==> config.mk <==
export PLATFORM = asap7
export DESIGN_NAME = max7219_serial_driver_flat
export DESIGN_NICKNAME = d
export VERILOG_FILES = /design/src/rtl/max7219_serial_driver_if.sv /design/src/rtl/max7219_serial_driver.sv /design/src/flat_wrapper.sv
export SDC_FILE = /design/constraint.sdc
export NUM_CORES = 1
export LEC_CHECK = 0
export BUFFER_PORTS_ARGS = -buffer_cell BUFx2_ASAP7_75t_R
export CORE_UTILIZATION = 55
export CORNER = WC
export DETAILED_ROUTE_END_ITERATION = 6
export GPL_ROUTABILITY_DRIVEN = 0
export PLACE_DENSITY = 0.87
export SLEW_MARGIN = 10
export SYNTH_ARGS = -nofsm -noshare
export SYNTH_HDL_FRONTEND = slang
export SYNTH_SLANG_ARGS = --single-unit
==> constraint.sdc <==
# times in ps, capacitances in fF
create_clock -name clock -period 680 [get_ports clock]
set_input_delay 136 -clock clock [delete_from_list [all_inputs] [get_ports clock]]
set_output_delay 136 -clock clock [all_outputs]
set_load 1 [all_outputs]
==> src/rtl/max7219_serial_driver_if.sv <==
// Request/status and serial-pin bundle between the display logic and the MAX7219 driver.
interface max7219_serial_driver_if #(
    parameter int NUM_DIGITS = 8
);
    logic                    update;
    logic [8*NUM_DIGITS-1:0] digits;
    logic [3:0]              intensity;
    logic                    busy;
    logic                    max_din;
    logic                    max_clk;
    logic                    max_load;

    modport master (
        output update, digits, intensity,
        input  busy, max_din, max_clk, max_load
    );

    modport slave (
        input  update, digits, intensity,
        output busy, max_din, max_clk, max_load
    );
endinterface

==> src/rtl/max7219_serial_driver.sv <==
// MAX7219 driver: init sequence after reset, then full-display refreshes on request,
// each 16-bit register frame shifted MSB first over DIN/CLK/LOAD.
module max7219_serial_driver #(
    parameter int NUM_DIGITS = 8,
    parameter int CLK_DIV    = 4
) (
    input  logic                  clock,
    input  logic                  reset_n,
    max7219_serial_driver_if.slave bus
);
    localparam int DIV_W = (CLK_DIV > 1) ? $clog2(CLK_DIV) : 1;

    typedef enum logic [1:0] {INIT, REFRESH, IDLE} state_t;

    state_t                  state;
    logic [DIV_W-1:0]        div_cnt;
    logic [5:0]              half_cnt;   // 0..31 bit half-periods, 32..33 load/gap
    logic [3:0]              frame_idx;
    logic                    pending;
    logic [8*NUM_DIGITS-1:0] snap_digits;
    logic [3:0]              snap_int;
    logic [15:0]             word;
    logic                    half_end;
    logic                    frame_end;
    logic [5:0]              half_nxt;

    assign half_end  = (div_cnt == DIV_W'(CLK_DIV - 1));
    assign frame_end = half_end && (half_cnt == 6'd33);
    assign half_nxt  = half_cnt + 6'd1;

    always_comb begin
        word = 16'h0000;
        if (state == INIT) begin
            case (frame_idx)
                4'd0:    word = 16'h0C01;
                4'd1:    word = 16'h0900;
                4'd2:    word = {8'h0B, 8'(NUM_DIGITS - 1)};
                default: word = 16'h0F00;
            endcase
        end else if (frame_idx == 4'd0) begin
            word = {12'h0A0, snap_int};
        end else begin
            for (int k = 0; k < NUM_DIGITS; k++)
                if (frame_idx == 4'(k + 1))
                    word = {4'h0, 4'(k + 1), snap_digits[8*k +: 8]};
        end
    end

    // Reset parks the counters on the last cycle of a phantom frame (index 0xF) so the
    // first edge after release rolls straight into INIT frame 0.
    always_ff @(posedge clock or negedge reset_n) begin
        if (!reset_n) begin
            state        <= INIT;
            div_cnt      <= DIV_W'(CLK_DIV - 1);
            half_cnt     <= 6'd33;
            frame_idx    <= 4'hF;
            pending      <= 1'b0;
            snap_digits  <= '0;
            snap_int     <= 4'h0;
            bus.busy     <= 1'b1;
            bus.max_load <= 1'b1;
            bus.max_clk  <= 1'b0;
            bus.max_din  <= 1'b0;
        end else begin
            if (bus.update && bus.busy)
                pending <= 1'b1;
            case (state)
                IDLE: begin
                    if (bus.update) begin
                        state        <= REFRESH;
                        bus.busy     <= 1'b1;
                        frame_idx    <= 4'd0;
                        div_cnt      <= '0;
                        half_cnt     <= 6'd0;
                        snap_digits  <= bus.digits;
                        snap_int     <= bus.intensity;
                        bus.max_load <= 1'b0;
                    end
                end
                default: begin
                    if (!half_end) begin
                        div_cnt <= div_cnt + DIV_W'(1);
                    end else begin
                        div_cnt <= '0;
                        if (!frame_end) begin
                            half_cnt <= half_nxt;
                            if (!half_nxt[5]) begin
                                bus.max_load <= 1'b0;
                                bus.max_clk  <= half_nxt[0];
                                bus.max_din  <= word[~half_nxt[4:1]];
                            end else begin
                                bus.max_load <= 1'b1;
                                bus.max_clk  <= 1'b0;
                                bus.max_din  <= 1'b0;
                            end
                        end else begin
                            // Every frame starts with a zero nibble, so bit 15 needs no lookup.
                            half_cnt     <= 6'd0;
                            frame_idx    <= frame_idx + 4'd1;
                            bus.max_load <= 1'b0;
                            bus.max_clk  <= 1'b0;
                            bus.max_din  <= 1'b0;
                            if (state == INIT && frame_idx == 4'd3) begin
                                state       <= REFRESH;
                                frame_idx   <= 4'd0;
                                snap_digits <= bus.digits;
                                snap_int    <= bus.intensity;
                            end else if (state == REFRESH && frame_idx == 4'(NUM_DIGITS)) begin
                                if (pending || bus.update) begin
                                    pending     <= 1'b0;
                                    frame_idx   <= 4'd0;
                                    snap_digits <= bus.digits;
                                    snap_int    <= bus.intensity;
                                end else begin
                                    state        <= IDLE;
                                    bus.busy     <= 1'b0;
                                    bus.max_load <= 1'b1;
                                end
                            end
                        end
                    end
                end
            endcase
        end
    end
endmodule
==> src/flat_wrapper.sv <==
// flat-port wrapper written by rule: the top's interface ports become plain ports
module max7219_serial_driver_flat 
#(
    parameter int NUM_DIGITS = 8,
    parameter int CLK_DIV    = 4
)
  (clock, reset_n, bus_update, bus_digits, bus_intensity, bus_busy, bus_max_din, bus_max_clk, bus_max_load);
  max7219_serial_driver_if #(.NUM_DIGITS(NUM_DIGITS)) bus_i ();
  input  logic clock;
  input  logic reset_n;
  input wire logic [$bits(bus_i.update)-1:0] bus_update;
  input wire logic [$bits(bus_i.digits)-1:0] bus_digits;
  input wire logic [$bits(bus_i.intensity)-1:0] bus_intensity;
  output wire logic [$bits(bus_i.busy)-1:0] bus_busy;
  output wire logic [$bits(bus_i.max_din)-1:0] bus_max_din;
  output wire logic [$bits(bus_i.max_clk)-1:0] bus_max_clk;
  output wire logic [$bits(bus_i.max_load)-1:0] bus_max_load;
  assign bus_i.update = bus_update;
  assign bus_i.digits = bus_digits;
  assign bus_i.intensity = bus_intensity;
  assign bus_busy = bus_i.busy;
  assign bus_max_din = bus_i.max_din;
  assign bus_max_clk = bus_i.max_clk;
  assign bus_max_load = bus_i.max_load;
  max7219_serial_driver #(.NUM_DIGITS(NUM_DIGITS), .CLK_DIV(CLK_DIV)) u_core (.clock(clock), .reset_n(reset_n), .bus(bus_i));
endmodule
### Word-level counts from Yosys, hierarchy flattened

Index checks and enable logic that the tools add are counted.

| word-level totals | value |
|---|---|
| bits in registers | 87 |
| bits in latches | 0 |
| RAM bits | 0 |
| memory bits (read-only) | 0 |
| input port bits | 71 |
| output and inout port bits | 4 |
| word-level logic and storage cells | 125 |
| memories kept | 0 |

| cells by class | value |
|---|---|
| add/subtract/negate cells | 3 |
| multiply operators | 0 |
| divide/modulo/power cells | 0 |
| order comparisons | 1 |
| equal/unequal tests | 16 |
| shift operators | 0 |
| mux-type cells | 74 |
| bitwise gates (word level) | 2 |
| reductions and logical operators | 18 |

Operator list:

| operator | count |
|---|---|
| $mux 64 | 7 |
| $mux 4 | 14 |
| $mux 11 | 4 |
| $pmux 11 s3 | 1 |
| $mux 16 | 2 |
| $mux 1 | 27 |
| $mux 6 | 4 |
| $mux 10 | 2 |
| $mux 2 | 10 |
| $eq 4x3->1 const B | 4 |
| $mux 12 | 1 |
| $reduce_and 5->1 | 2 |
| $mux 9 | 1 |
| $eq 4x2->1 const B | 2 |
| $add 6x1->6 const B | 1 |
| $eq 6x6->1 const B | 1 |
| $ne 2x2->1 const B | 3 |
| $reduce_and 6->1 | 1 |
| $reduce_bool 2->1 | 3 |
| $reduce_bool 3->1 | 2 |
| $lt 4x5->1 const B | 1 |
| $add 4x1->4 const B | 1 |
| $bmux 1 s4 | 1 |
| $eq 2x2->1 const B | 2 |
| 13 further kinds | 17 |

### Longest topological paths before layout

Gate-level depths: netlist of run 1.

| logic depth | value |
|---|---|
| depth after elaboration | 15 |
| mapped depth | 11 |
| depth with buffers taken out | 8 |

### Least setup slack after synthesis of run 1

No wires, ideal clock.

| timing path | value |
|---|---|
| path kind | register to register |
| start point | reg u_core.frame_idx[2] |
| end point | reg, netlist name u_core.bus.max_din |
| library setup time | 39.4 ps |
| arrival | 520.1 ps |
| required time | 640.6 ps |
| path slack | 120.5 ps |
| stages on the path, launching flop included | 9 |
| buffers on the path | 1 |
| period minus slack after synthesis | 559.5 ps |
| cell sequence | DFFASRHQNx1 > BUFx2 > OR4x1 > OA22x2 > OA211x2 > AND3x1 > OR5x1 > OA211x2 > OAI22x1 |

| on the way | value |
|---|---|
| longest elaborated chain between the ends | 15 |
| elaborated cells between the ends (all ways) | 24 |
| those cells by class | eq/ne (8); mux (15); reduce/logical (1) |

Ends and longest elaborated chain:

| element | RTL line | text |
|---|---|---|
| from (decl) | max7219_serial_driver.sv:18 | `logic [3:0] frame_idx;` |
| from (signal assigned) | max7219_serial_driver.sv:99 | `frame_idx <= frame_idx + 4'd1;` |
| $eq 4x1->1 | max7219_serial_driver.sv:34, max7219_serial_driver.sv:44 |  |
| $mux 9 | max7219_serial_driver.sv:44 | `if (frame_idx == 4'(k + 1))` |
| $mux 10 (2 in a row) | max7219_serial_driver.sv:44 |  |
| $mux 11 (4 in a row) | max7219_serial_driver.sv:44 |  |
| $mux 12 | max7219_serial_driver.sv:44 |  |
| $mux 16 | max7219_serial_driver.sv:40 | `end else if (frame_idx == 4'd0) begin` |
| $mux 16 (*) | max7219_serial_driver.sv:33 | `if (state == INIT) begin` |
| $bmux 1 s4 (*) | max7219_serial_driver.sv:90 | `bus.max_din <= word[~half_nxt[4:1]];` |
| $mux 1 (not written as such) (*) | max7219_serial_driver.sv:90 |  |
| $mux 1 (*) | max7219_serial_driver.sv:87 | `if (!half_nxt[5]) begin` |
| $mux 1 (*) | max7219_serial_driver.sv:85 | `if (!frame_end) begin` |

Every way passes the cells marked *; elsewhere a longest branch is shown, timed or not. The select of a mux whose other input is x is not followed.
A chain may end at the register's enable or synchronous reset.

### Final worst setup path of run 1

| timing path | value |
|---|---|
| start point | reg u_core.frame_idx[1] |
| end point | reg, netlist name u_core.bus.max_din |

| on the way | value |
|---|---|
| longest elaborated chain between the ends | 15 |
| elaborated cells between the ends (all ways) | 24 |
| those cells by class | eq/ne (8); mux (15); reduce/logical (1) |

Ends and longest elaborated chain:

| element | RTL line |
|---|---|
| $eq 4x1->1 | max7219_serial_driver.sv:34, max7219_serial_driver.sv:44 |
| $mux 9 | max7219_serial_driver.sv:44 |
| $mux 10 (2 in a row) | max7219_serial_driver.sv:44 |
| $mux 11 (4 in a row) | max7219_serial_driver.sv:44 |
| $mux 12 | max7219_serial_driver.sv:44 |
| $mux 16 | max7219_serial_driver.sv:40 |
| $mux 16 (*) | max7219_serial_driver.sv:33 |
| $bmux 1 s4 (*) | max7219_serial_driver.sv:90 |
| $mux 1 (not written as such) (*) | max7219_serial_driver.sv:90 |
| $mux 1 (*) | max7219_serial_driver.sv:87 |
| $mux 1 (*) | max7219_serial_driver.sv:85 |

Marks and branches as above.

==> impl_metrics.xml, run 1 <==
<?xml version="1.0" encoding="UTF-8"?>
<metrics>
  <group name="global_route">
    <metric name="grt_pass1_wl" unit="mm">2.20</metric>
    <metric name="track_usage" unit="%">10.3</metric>
    <metric name="grt_pass1_vias" unit="">4449</metric>
    <metric name="grt_start_max_net_pins" unit="">56</metric>
    <metric name="gr-total-overflow" unit="">0</metric>
    <metric name="grt.busiest_layer" unit="">M2</metric>
    <metric name="grt_util_m3" unit="%">20.0</metric>
    <metric name="gr_m2_demand_resource" unit="%">23.8</metric>
    <metric name="m4_usage" unit="%">3.37</metric>
  </group>
  <group name="synthesis">
    <metric name="synthesized_area_per_cell" unit="µm²">0.150</metric>
    <metric name="synth-seq-cells" unit="">87</metric>
    <metric name="post_synth_instance_area" unit="µm²">66.8</metric>
    <metric name="synth.lib_cells_used.distinct" unit="">34</metric>
    <metric name="post_synth_inst_count" unit="">446</metric>
    <metric name="ys_seq_area_share" unit="%">49.4</metric>
    <metric name="yosysWarningCount" unit="">1</metric>
  </group>
  <group name="min_path">
    <metric name="holdCritPathClass" unit="">in -&gt; reg</metric>
    <metric name="hold_start" unit="">bus_digits[44]</metric>
    <metric name="worstHoldEndpoint" unit="">u_core.snap_digits[44]</metric>
    <metric name="whs_path_depth" unit="">2</metric>
  </group>
  <group name="power">
    <metric name="powerDensity" unit="nW/µm²">7630</metric>
    <metric name="worst_ir_drop_vdd" unit="mV">3.86</metric>
    <metric name="leakage" unit="nW">710</metric>
    <metric name="total_power" unit="µW">604</metric>
  </group>
  <group name="route">
    <metric name="drc_errors" unit="">0</metric>
    <metric name="initialDrtViolationCount" unit="">129</metric>
    <metric name="drtPass1Iterations" unit="">4</metric>
    <metric name="via_count" unit="">4827</metric>
    <metric name="vias_per_cell" unit="">7.01</metric>
    <metric name="wire_per_inst" unit="µm">1.98</metric>
    <metric name="final_antenna_net_count" unit="">0</metric>
    <metric name="routed_wire_length" unit="mm">1.37</metric>
  </group>
  <group name="finish">
    <metric name="area.sequential" unit="µm²">33.0</metric>
    <metric name="layout-area-overhead-vs-synth" unit="%">18.6</metric>
    <metric name="non_filler_instance_count_after_layout" unit="">689</metric>
    <metric name="num-fill-cells" unit="">574</metric>
    <metric name="final_layout_size_suffix_gt1_share" unit="%">27.6</metric>
    <metric name="mostFrequentLayoutCells" unit="">AO21x1 (93), DFFASRHQNx1 (87), TIEHIx1 (87)</metric>
    <metric name="design.final.nets" unit="">676</metric>
    <metric name="insertedDiodeCount" unit="">0</metric>
    <metric name="post-route-util" unit="%">66.9</metric>
    <metric name="stdcell_area" unit="µm²">79.2</metric>
    <metric name="area_of_the_multi_input_gates" unit="µm²">30.3</metric>
    <metric name="mostFrequentLayoutCell" unit="">AO21x1</metric>
  </group>
  <group name="sta">
    <metric name="setup_tns" unit="ps">0</metric>
    <metric name="timing_worst_slew_pin_value" unit="ps">214</metric>
    <metric name="period_share" unit="%">89.8</metric>
    <metric name="setup_repair_after_global_routing_missed_its_margin" unit="">no</metric>
    <metric name="fin_skew" unit="ps">7.16</metric>
    <metric name="hold_ws" unit="ps">63.7</metric>
    <metric name="timing.final.max_slew_violations" unit="">0</metric>
    <metric name="setup_violations" unit="">0</metric>
    <metric name="slew_headroom" unit="%">33.0</metric>
    <metric name="hold_viol" unit="">0</metric>
    <metric name="timing.final.crit_period" unit="ps">611</metric>
    <metric name="maxClockFrequency" unit="MHz">1640</metric>
    <metric name="fin_ws" unit="ps">69.1</metric>
  </group>
  <group name="cts">
    <metric name="cts_post_setup_buffers_inserted" unit="">0</metric>
    <metric name="cts.clk_slew.worst_paths" unit="ps">39</metric>
    <metric name="numCtsBuffers" unit="">9</metric>
    <metric name="cts_repair_resize_count" unit="">0</metric>
    <metric name="cts_root_buf" unit="">BUFx4</metric>
    <metric name="cts_tree" unit="">built</metric>
    <metric name="cts-hold-fix-buffers" unit="">0</metric>
    <metric name="worst_skew_pair.late_latency" unit="ps">96</metric>
    <metric name="clock_tree.htree_level_count" unit="">3</metric>
    <metric name="cts-root-to-sink-buffers" unit="">2</metric>
    <metric name="clkSinkCount" unit="">87</metric>
  </group>
  <group name="floorplan">
    <metric name="core_region_area" unit="µm²">118</metric>
    <metric name="chipWidth" unit="µm">13.0</metric>
    <metric name="design.portCount" unit="">75</metric>
    <metric name="placementRows" unit="">40</metric>
    <metric name="die_height" unit="µm">13.0</metric>
    <metric name="initial_core_util" unit="%">56.4</metric>
    <metric name="fp.dieArea" unit="µm²">169</metric>
  </group>
  <group name="worst_setup_path">
    <metric name="worst_setup_path_end_kind" unit="">register</metric>
    <metric name="worstRegToRegCells" unit="">8</metric>
    <metric name="worst_setup_start_kind" unit="">register</metric>
    <metric name="cp.required" unit="ps">741</metric>
    <metric name="worstReg2RegEnd" unit="">u_core.bus.max_din</metric>
    <metric name="rrSetupSlack" unit="ps">69</metric>
    <metric name="setup.worst_path.class" unit="">reg -&gt; reg</metric>
    <metric name="cp_max_fo" unit="">9</metric>
    <metric name="r2r_start" unit="">u_core.frame_idx[1]</metric>
    <metric name="critical_path_arrival" unit="ps">672</metric>
  </group>
  <group name="placed_design">
    <metric name="portBuffers" unit="">74</metric>
    <metric name="dp_cells" unit="">674</metric>
    <metric name="pre_cts_ws" unit="ps">85.0</metric>
    <metric name="detailed_place_hpwl" unit="mm">1.05</metric>
    <metric name="post_dp_cell_area" unit="µm²">77.4</metric>
  </group>
  <group name="outcome">
    <metric name="status" unit="">finished clean</metric>
  </group>
  <group name="flow_run">
    <metric name="max_cap_violations" unit="">0</metric>
  </group>
</metrics>
routing by layer:
metal	vias up	part of all wire (%)	wire [µm]
M1	1791	-	-
M2	2567	33	454
M3	420	50	677
M4	49	13	180
M5	0	3.9	53
M6	0	0	0
M7	-	0	0
worst max-delay path by stage:
stage	end	depth (start not counted)	startpoint	slack, ps
final	u_core.bus.max_din	8	u_core.frame_idx[1]	69
after global routing	u_core.bus.max_din	8	u_core.frame_idx[1]	58
after CTS	u_core.bus.max_din	8	u_core.frame_idx[1]	77
after detailed placement	u_core.bus.max_din	8	u_core.frame_idx[1]	85
after global placement	u_core.bus.max_din	8	u_core.frame_idx[1]	94
after floorplan	u_core.bus.max_din	8	u_core.frame_idx[2]	120
critical path, stage by stage, from the launching register on:
cell,delay [ps]
DFFASRHQNx1,137
INVx1,62
OR4x1,94
OA22x2,51
OA211x2,52
AND3x1,26
OR5x1,71
OA211x2,60
OAI22x1,22
final cells by class:
type                            instances  share of cell area (%)
Sequential cell                        87                    41.6
Multi-Input combinational cell        308                    38.2
Timing Repair Buffer                   89                    8.82
Tie cell                               87                    4.81
Tap cell                               80                    2.95
Clock buffer                           12                    1.93
Inverter                               23                    1.29
Clock inverter                          3                   0.350
registers in the layout, summed over array words and instances (netlist names):
signal               flops
u_core.div_cnt           2
u_core.bus.max_clk       1
u_core.bus.busy          1
u_core.snap_int          4
u_core.state             2
u_core.half_cnt          6
u_core.snap_digits      64
u_core.frame_idx         4
u_core.bus.max_load      1
u_core.bus.max_din       1
u_core.pending           1
Yosys cell counts:
cell type | count | area [µm²]
BUFx4f | 7 | 0.816
NOR2x1 | 72 | 6.30
AO21x1 | 93 | 8.14
XNOR2x2 | 5 | 0.802
OA21x2 | 10 | 1.02
OAI22x1 | 3 | 0.437
AO32x1 | 1 | 0.117
OA211x2 | 8 | 0.933
NAND3x1 | 1 | 0.160
OR4x1 | 16 | 1.63
OAI21x1 | 7 | 0.816
AOI21x1 | 2 | 0.233
BUFx3 | 4 | 0.350
AND5x1 | 2 | 0.233
AND2x2 | 11 | 0.962
AND4x1 | 5 | 0.510
OA31x2 | 1 | 0.219
AND3x1 | 12 | 1.05
OR2x2 | 6 | 0.525
DFFASRHQNx1 | 87 | 33.0
OR3x1 | 18 | 1.57
BUFx2 | 14 | 1.02
MAJx2 | 1 | 0.131
XOR2x2 | 2 | 0.321
OA22x2 | 13 | 1.90
OA221x2 | 1 | 0.233
OA222x2 | 4 | 0.700
OA33x2 | 1 | 0.146
TIEHIx1 | 1 | 0.0437
OR5x1 | 1 | 0.117
INVx2 | 1 | 0.0583
INVx1 | 22 | 0.962
BUFx6f | 2 | 0.292
NAND2x1 | 12 | 1.05
power breakdown:
part           leakage, nW  internal [mW]  switching (mW)
clock                 32.2         0.0350          0.0391
combinational          461          0.152           0.114
sequential             216          0.208          0.0554
kinds of logic (layout without fill, tap and decap cells):
family,after synthesis,count (layout),share of synthesized area (%)
and+or+nand+nor,156,156,21.1
AOI/OAI and AO/OA,144,144,22.3
DFF,87,87,49.4
buffers and inverters,50,127,5.24
xor gates and xnor gates,7,7,1.68
adders and majority gates,1,1,0.197
other,1,87,0.0655
Power figures use the tool's default switching activity.
==> run 2: changes to the inputs <==
Settings changed: CORE_UTILIZATION 55 to 58, PLACE_DENSITY 0.87 to 0.91.
==> run 2 against run 1 <==
  * Sequential power hardly changed
  * Hold slack better by 2.0 ps
  * Sequential share of layout area is 0.34 points higher
  * Setup slack worse by 18 ps
  * Die area is 4.4% lower
  * Sequential cell count stayed put
  * Critical path type unchanged
==> impl_metrics.xml, run 2 (synthesized netlist as in run 1, its figures left out) <==
<?xml version="1.0" encoding="UTF-8"?>
<metrics>
  <group name="sta">
    <metric name="period_share" unit="%">92.5</metric>
    <metric name="maxClockFrequency" unit="MHz">1590</metric>
    <metric name="setup_violations" unit="">0</metric>
    <metric name="setup_repair_after_global_routing_missed_its_margin" unit="">no</metric>
    <metric name="hold_viol" unit="">0</metric>
    <metric name="setup_tns" unit="ps">0</metric>
    <metric name="slew_headroom" unit="%">27.4</metric>
    <metric name="timing_worst_slew_pin_value" unit="ps">232</metric>
    <metric name="fin_skew" unit="ps">6.33</metric>
    <metric name="timing.final.crit_period" unit="ps">629</metric>
    <metric name="timing.final.max_slew_violations" unit="">0</metric>
  </group>
  <group name="worst_setup_path">
    <metric name="r2r_start" unit="">u_core.frame_idx[0]</metric>
    <metric name="worst_setup_start_kind" unit="">register</metric>
    <metric name="setup.worst_path.class" unit="">reg -&gt; reg</metric>
    <metric name="critical_path_arrival" unit="ps">690</metric>
    <metric name="cp.required" unit="ps">741</metric>
    <metric name="worst_setup_path_end_kind" unit="">register</metric>
    <metric name="cp_max_fo" unit="">11</metric>
    <metric name="worst_setup_path_startpoint" unit="">u_core.frame_idx[0]</metric>
  </group>
  <group name="min_path">
    <metric name="holdCritPathClass" unit="">in -&gt; reg</metric>
    <metric name="hold_start" unit="">bus_digits[27]</metric>
  </group>
  <group name="finish">
    <metric name="mostFrequentLayoutCells" unit="">AO21x1 (93), DFFASRHQNx1 (87), TIEHIx1 (87)</metric>
    <metric name="largestRegisters" unit="">u_core.snap_digits x64, u_core.half_cnt x6</metric>
    <metric name="non_filler_instance_count_after_layout" unit="">685</metric>
    <metric name="design.final.nets" unit="">673</metric>
    <metric name="final_layout_size_suffix_gt1_share" unit="%">27.3</metric>
    <metric name="mostFrequentLayoutCell" unit="">AO21x1</metric>
    <metric name="insertedDiodeCount" unit="">0</metric>
    <metric name="layout-area-overhead-vs-synth" unit="%">17.6</metric>
    <metric name="registers.top_by_ff_count" unit="">u_core.snap_digits</metric>
    <metric name="largest_register_ffs" unit="">64</metric>
    <metric name="post-route-util" unit="%">69.8</metric>
  </group>
  <group name="power">
    <metric name="leakage" unit="nW">688</metric>
    <metric name="total_power" unit="µW">601</metric>
    <metric name="worst_ir_drop_vdd" unit="mV">3.43</metric>
    <metric name="powerDensity" unit="nW/µm²">7650</metric>
  </group>
  <group name="route">
    <metric name="drc_errors" unit="">0</metric>
    <metric name="routed_wire_length" unit="mm">1.38</metric>
    <metric name="vias_per_cell" unit="">7.18</metric>
    <metric name="via_count" unit="">4917</metric>
    <metric name="wire_per_inst" unit="µm">2.02</metric>
    <metric name="final_antenna_net_count" unit="">0</metric>
    <metric name="drtPass1Iterations" unit="">4</metric>
    <metric name="initialDrtViolationCount" unit="">201</metric>
  </group>
  <group name="floorplan">
    <metric name="die_height" unit="µm">12.7</metric>
    <metric name="fp.dieArea" unit="µm²">162</metric>
    <metric name="core_region_area" unit="µm²">113</metric>
    <metric name="placementRows" unit="">39</metric>
    <metric name="design.portCount" unit="">75</metric>
    <metric name="chipWidth" unit="µm">12.7</metric>
    <metric name="initial_core_util" unit="%">59.3</metric>
  </group>
  <group name="placed_design">
    <metric name="detailed_place_hpwl" unit="mm">1.06</metric>
    <metric name="portBuffers" unit="">74</metric>
    <metric name="dp_cells" unit="">669</metric>
  </group>
  <group name="cts">
    <metric name="clkSinkCount" unit="">87</metric>
    <metric name="cts-root-to-sink-buffers" unit="">2</metric>
    <metric name="worst_skew_pair.late_latency" unit="ps">93</metric>
    <metric name="cts_root_buf" unit="">BUFx4</metric>
    <metric name="numCtsBuffers" unit="">9</metric>
    <metric name="cts-hold-fix-buffers" unit="">0</metric>
    <metric name="cts_post_setup_buffers_inserted" unit="">0</metric>
    <metric name="clock_tree.htree_level_count" unit="">3</metric>
    <metric name="cts_repair_resize_count" unit="">0</metric>
    <metric name="cts.clk_slew.worst_paths" unit="ps">40</metric>
    <metric name="cts_tree" unit="">built</metric>
  </group>
  <group name="global_route">
    <metric name="track_usage" unit="%">10.7</metric>
    <metric name="grt_pass1_wl" unit="mm">2.24</metric>
    <metric name="gr-total-overflow" unit="">0</metric>
    <metric name="grt_start_max_net_pins" unit="">61</metric>
    <metric name="grt_pass1_vias" unit="">4548</metric>
  </group>
  <group name="flow_run">
    <metric name="max_cap_violations" unit="">0</metric>
  </group>
  <group name="outcome">
    <metric name="status" unit="">finished clean</metric>
  </group>
</metrics>
-- run 2: final timing paths --
path	end	slack, ps	cells after the start
max reg2reg	u_core.bus.max_din	51	8
min	u_core.snap_digits[27]	66	2
max	u_core.bus.max_din	51	8
max in group asynchronous	u_core.snap_digits[46]	415	2
min reg2reg	u_core.bus.max_din	88	1
min in group asynchronous	u_core.snap_int[3]	79	1
-- run 2: report_power, final --
part / switching [mW] / total, mW / internal, mW / leakage, nW
sequential: 0.0584 / 0.266 / 0.208 / 216
clock: 0.0398 / 0.0706 / 0.0308 / 28.6
combinational: 0.113 / 0.264 / 0.151 / 443
total: 0.212 / 0.601 / 0.389 / 688
-- run 2: routing by layer --
layer	vias to the layer above	global-route usage [%]	routed length [µm]
M7	-	0	0
M6	0	0	0
M5	0	3.13	54
M4	54	3.88	180
M3	448	21.0	681
M2	2629	25.0	466
M1	1786	-	-
-- run 2: critical path, stage by stage (launching register included) --
cell and delay, ps:
DFFASRHQNx1 147, INVx1 70, OR4x1 94, OR2x2 47, OA211x2 55, AND2x2 31
OR5x1 69, OA211x2 61, OAI22x1 22
-- run 2: layout make-up --
cell class	instances	area, µm²
Timing Repair Buffer	86	6.50
Clock buffer	12	1.37
Inverter	23	1.02
Clock inverter	4	0.335
Multi-Input combinational cell	308	30.3
Fill cell	541	34.0
Sequential cell	87	33.0
Tie cell	87	3.81
Tap cell	78	2.27
-- run 2: stage by stage --
step                setup WS (ps)  hold WS (ps)  area [µm²]
global placement             76.2          86.4        76.8
floorplan                     120          79.6        70.5
global route                 36.7          57.6        78.5
finish                       51.0          65.7        78.5
CTS                          59.0          64.0        78.5
detailed placement           62.2          87.6        76.8
==> run 3: changes to the inputs <==
Settings changed: ABC_AREA set to 1, CORE_UTILIZATION 58 to 59, PLACE_DENSITY 0.91 to 0.92.
==> run 3 against run 2 <==
  * Count of clock-buffer cells in the layout unchanged
  * Die area up 6.5%
  * Non-clock buffer count down 2
  * Sequential share of layout area down 3.2 points
  * Sequential power down 12%
  * Routed wire length up 4.8%
  * Hold slack better by 3.6 ps
  * Clock skew up 0.26 ps
  * Core utilization up 1.3 points
  * Global-route usage down 0.25 points
  * Synthesized cell count up 14%
  * Largest power group is now combinational cells
==> impl_metrics.xml, run 3 <==
<?xml version="1.0" encoding="UTF-8"?>
<metrics>
  <group name="worst_setup_path">
    <metric name="crit_slowest_cell" unit="">DFFASRHQNx1</metric>
    <metric name="worst_setup_path_end_kind" unit="">register</metric>
    <metric name="worst_setup_start_kind" unit="">register</metric>
    <metric name="cp.required" unit="ps">746</metric>
    <metric name="worstRegToRegCells" unit="">8</metric>
    <metric name="critical_path_arrival" unit="ps">695</metric>
    <metric name="timing.critical_path.mode_cell" unit="">NOR2x1</metric>
    <metric name="worst_path_largest_cell_delay" unit="ps">128</metric>
    <metric name="crit_chain" unit="">NOR2x1, INVx2, AO21x1, INVx1, NOR2x1, NAND2x2, BUFx3, OA21x2</metric>
    <metric name="cp_max_fo" unit="">36</metric>
    <metric name="setup.worst_path.class" unit="">reg -&gt; reg</metric>
  </group>
  <group name="outcome">
    <metric name="status" unit="">finished clean</metric>
  </group>
  <group name="finish">
    <metric name="non_filler_instance_count_after_layout" unit="">749</metric>
    <metric name="final_layout_size_suffix_gt1_share" unit="%">25.3</metric>
    <metric name="largest_register_ffs" unit="">64</metric>
    <metric name="registers.top_by_ff_count" unit="">u_core.snap_digits</metric>
    <metric name="mostFrequentLayoutCells" unit="">DFFASRHQNx1 (87), TIEHIx1 (87), BUFx2 (80)</metric>
    <metric name="num-fill-cells" unit="">588</metric>
    <metric name="layout-area-overhead-vs-synth" unit="%">16.1</metric>
    <metric name="insertedDiodeCount" unit="">0</metric>
    <metric name="largestRegisters" unit="">u_core.snap_digits x64, u_core.half_cnt x6</metric>
    <metric name="design.final.nets" unit="">736</metric>
  </group>
  <group name="route">
    <metric name="via_count" unit="">5208</metric>
    <metric name="final_antenna_net_count" unit="">0</metric>
    <metric name="vias_per_cell" unit="">6.95</metric>
    <metric name="drc_errors" unit="">0</metric>
    <metric name="wire_per_inst" unit="µm">1.94</metric>
    <metric name="routed_wire_length" unit="mm">1.45</metric>
    <metric name="drtPass1Iterations" unit="">4</metric>
    <metric name="initialDrtViolationCount" unit="">143</metric>
  </group>
  <group name="synthesis">
    <metric name="yosysWarningCount" unit="">1</metric>
    <metric name="synth_top_cell_area_share" unit="%">45.1</metric>
    <metric name="async_flop_share" unit="%">100</metric>
    <metric name="post_synth_main_area_contributors" unit="">DFFASRHQNx1 (45%), NAND2x1 (8.8%), OA21x2 (6.6%)</metric>
    <metric name="synth_compound_gate_area_share" unit="%">19.8</metric>
    <metric name="synth_common_cells" unit="">DFFASRHQNx1 (87), NAND2x1 (74), INVx1 (59)</metric>
    <metric name="ys_seq_area_share" unit="%">45.1</metric>
    <metric name="post_synth_inst_count" unit="">508</metric>
    <metric name="synth-simple-area-share" unit="%">27.4</metric>
    <metric name="synth.lib_cells_used.distinct" unit="">32</metric>
    <metric name="synth.largest_area_cell" unit="">DFFASRHQNx1</metric>
    <metric name="ys_dominant_reg_cell" unit="">DFFASRHQNx1</metric>
    <metric name="count_leader_synth" unit="">DFFASRHQNx1</metric>
    <metric name="synthXorXnorAreaFrac" unit="%">1.10</metric>
    <metric name="dominant_combinational_cell_family_by_area_after_synthesis" unit="">simple AND/OR/NAND/NOR gates</metric>
    <metric name="post_synth_fa_ha_maj_area_fraction" unit="%">0</metric>
    <metric name="synth-seq-cells" unit="">87</metric>
    <metric name="post_synth_instance_area" unit="µm²">73.1</metric>
    <metric name="synthesized_area_per_cell" unit="µm²">0.144</metric>
  </group>
  <group name="cts">
    <metric name="numCtsBuffers" unit="">9</metric>
    <metric name="cts-root-to-sink-buffers" unit="">2</metric>
    <metric name="cts_tree" unit="">built</metric>
    <metric name="clock_tree.htree_level_count" unit="">3</metric>
    <metric name="worst_skew_pair.late_latency" unit="ps">95</metric>
    <metric name="cts_root_buf" unit="">BUFx4</metric>
    <metric name="clkSinkCount" unit="">87</metric>
    <metric name="cts.clk_slew.worst_paths" unit="ps">38</metric>
    <metric name="cts_repair_resize_count" unit="">0</metric>
    <metric name="cts_post_setup_buffers_inserted" unit="">0</metric>
    <metric name="cts-hold-fix-buffers" unit="">0</metric>
  </group>
  <group name="sta">
    <metric name="setup_repair_after_global_routing_missed_its_margin" unit="">no</metric>
    <metric name="timing_worst_slew_pin_value" unit="ps">235</metric>
    <metric name="setup_tns" unit="ps">0</metric>
    <metric name="hold_ws" unit="ps">69.2</metric>
    <metric name="setup_violations" unit="">0</metric>
    <metric name="maxClockFrequency" unit="MHz">1590</metric>
    <metric name="period_share" unit="%">92.4</metric>
    <metric name="slew_headroom" unit="%">26.6</metric>
    <metric name="timing.final.max_slew_violations" unit="">0</metric>
    <metric name="timing.final.crit_period" unit="ps">628</metric>
    <metric name="hold_viol" unit="">0</metric>
    <metric name="fin_skew" unit="ps">6.59</metric>
  </group>
  <group name="power">
    <metric name="total_power" unit="µW">623</metric>
    <metric name="leakage" unit="nW">750</metric>
    <metric name="powerDensity" unit="nW/µm²">7340</metric>
    <metric name="worst_ir_drop_vdd" unit="mV">3.52</metric>
  </group>
  <group name="floorplan">
    <metric name="placementRows" unit="">40</metric>
    <metric name="die_height" unit="µm">13.1</metric>
    <metric name="design.portCount" unit="">75</metric>
    <metric name="chipWidth" unit="µm">13.1</metric>
    <metric name="initial_core_util" unit="%">61.2</metric>
    <metric name="fp.dieArea" unit="µm²">173</metric>
    <metric name="core_region_area" unit="µm²">120</metric>
  </group>
  <group name="global_route">
    <metric name="track_usage" unit="%">10.5</metric>
    <metric name="grt_pass1_vias" unit="">4980</metric>
    <metric name="gr-total-overflow" unit="">0</metric>
    <metric name="grt_start_max_net_pins" unit="">62</metric>
    <metric name="grt_pass1_wl" unit="mm">2.37</metric>
  </group>
  <group name="placed_design">
    <metric name="dp_cells" unit="">734</metric>
    <metric name="portBuffers" unit="">74</metric>
    <metric name="detailed_place_hpwl" unit="mm">1.11</metric>
  </group>
  <group name="min_path">
    <metric name="whs_path_depth" unit="">2</metric>
    <metric name="holdCritPathClass" unit="">in -&gt; reg</metric>
  </group>
  <group name="flow_run">
    <metric name="max_cap_violations" unit="">0</metric>
  </group>
</metrics>
==> run 3: worst paths after layout <==
| kind | endpoint | slack [ps] | from |
|---|---|---|---|
| max in group asynchronous | u_core.snap_digits[48] | 414 | reset_n |
| min in group asynchronous | u_core.snap_digits[1] | 80 | reset_n |
| hold reg to reg | u_core.div_cnt[1] | 87 | u_core.div_cnt[1] |
| hold / removal | u_core.snap_digits[24] | 69 | bus_digits[24] |
| setup reg to reg | u_core.snap_digits[4] | 52 | u_core.state[1] |
| setup / recovery | u_core.snap_digits[4] | 52 | u_core.state[1] |
==> run 3: cell families (layout without fill, tap and decap cells) <==
group	Yosys count	after routing
compound gates	136	136
xor+xnor	5	5
buf+inv	84	159
flops	87	87
other cells	1	87
simple gates	195	195
==> run 3: layer usage <==
metal | GRT usage, % | vias up | wire length, µm
M5 | 3.94 | 0 | 64
M6 | 0 | 0 | 0
M4 | 3.14 | 69 | 176
M2 | 23.7 | 2820 | 479
M1 | - | 1910 | -
M3 | 20.7 | 409 | 729
M7 | 0 | - | 0
==> run 3: metrics by stage <==
| step | area [µm²] | setup WS [ps] | utilization, % |
|---|---|---|---|
| after floorplan | 76.9 | 146 | - |
| after global placement | 83.4 | 74.7 | 69.7 |
| after detailed placement | 83.4 | 67.0 | 69.7 |
| after CTS | 84.9 | 63.1 | 71.0 |
| after global routing | 84.9 | 30.2 | 71.0 |
| final | 84.9 | 51.5 | 71.0 |
==> run 3: layout make-up <==
type	count	area (µm²)	area share [%]
clock inverter	3	0.219	0.258
inverter	60	2.64	3.11
multi-input combinational	336	35.3	41.6
sequential	87	33.0	38.8
clock buffer	12	1.34	1.58
timing repair buffer	84	6.27	7.38
tie	87	3.81	4.48
tap	80	2.33	2.75
==> run 3: power by group <==
| group | switching [mW] | total [mW] | leakage [nW] | internal, mW |
|---|---|---|---|---|
| clock network | 0.0386 | 0.0675 | 25.6 | 0.0289 |
| logic | 0.181 | 0.321 | 508 | 0.139 |
| registers | 0.0412 | 0.235 | 216 | 0.193 |
==> run 3: worst max-delay path: cells and delay by family, from the launching register on <==
family	cells	cell delay, ps
buffers and inverters	3	191
AND/OR/NAND/NOR	3	150
flip-flops	1	128
AO/OA/AOI/OAI	2	120
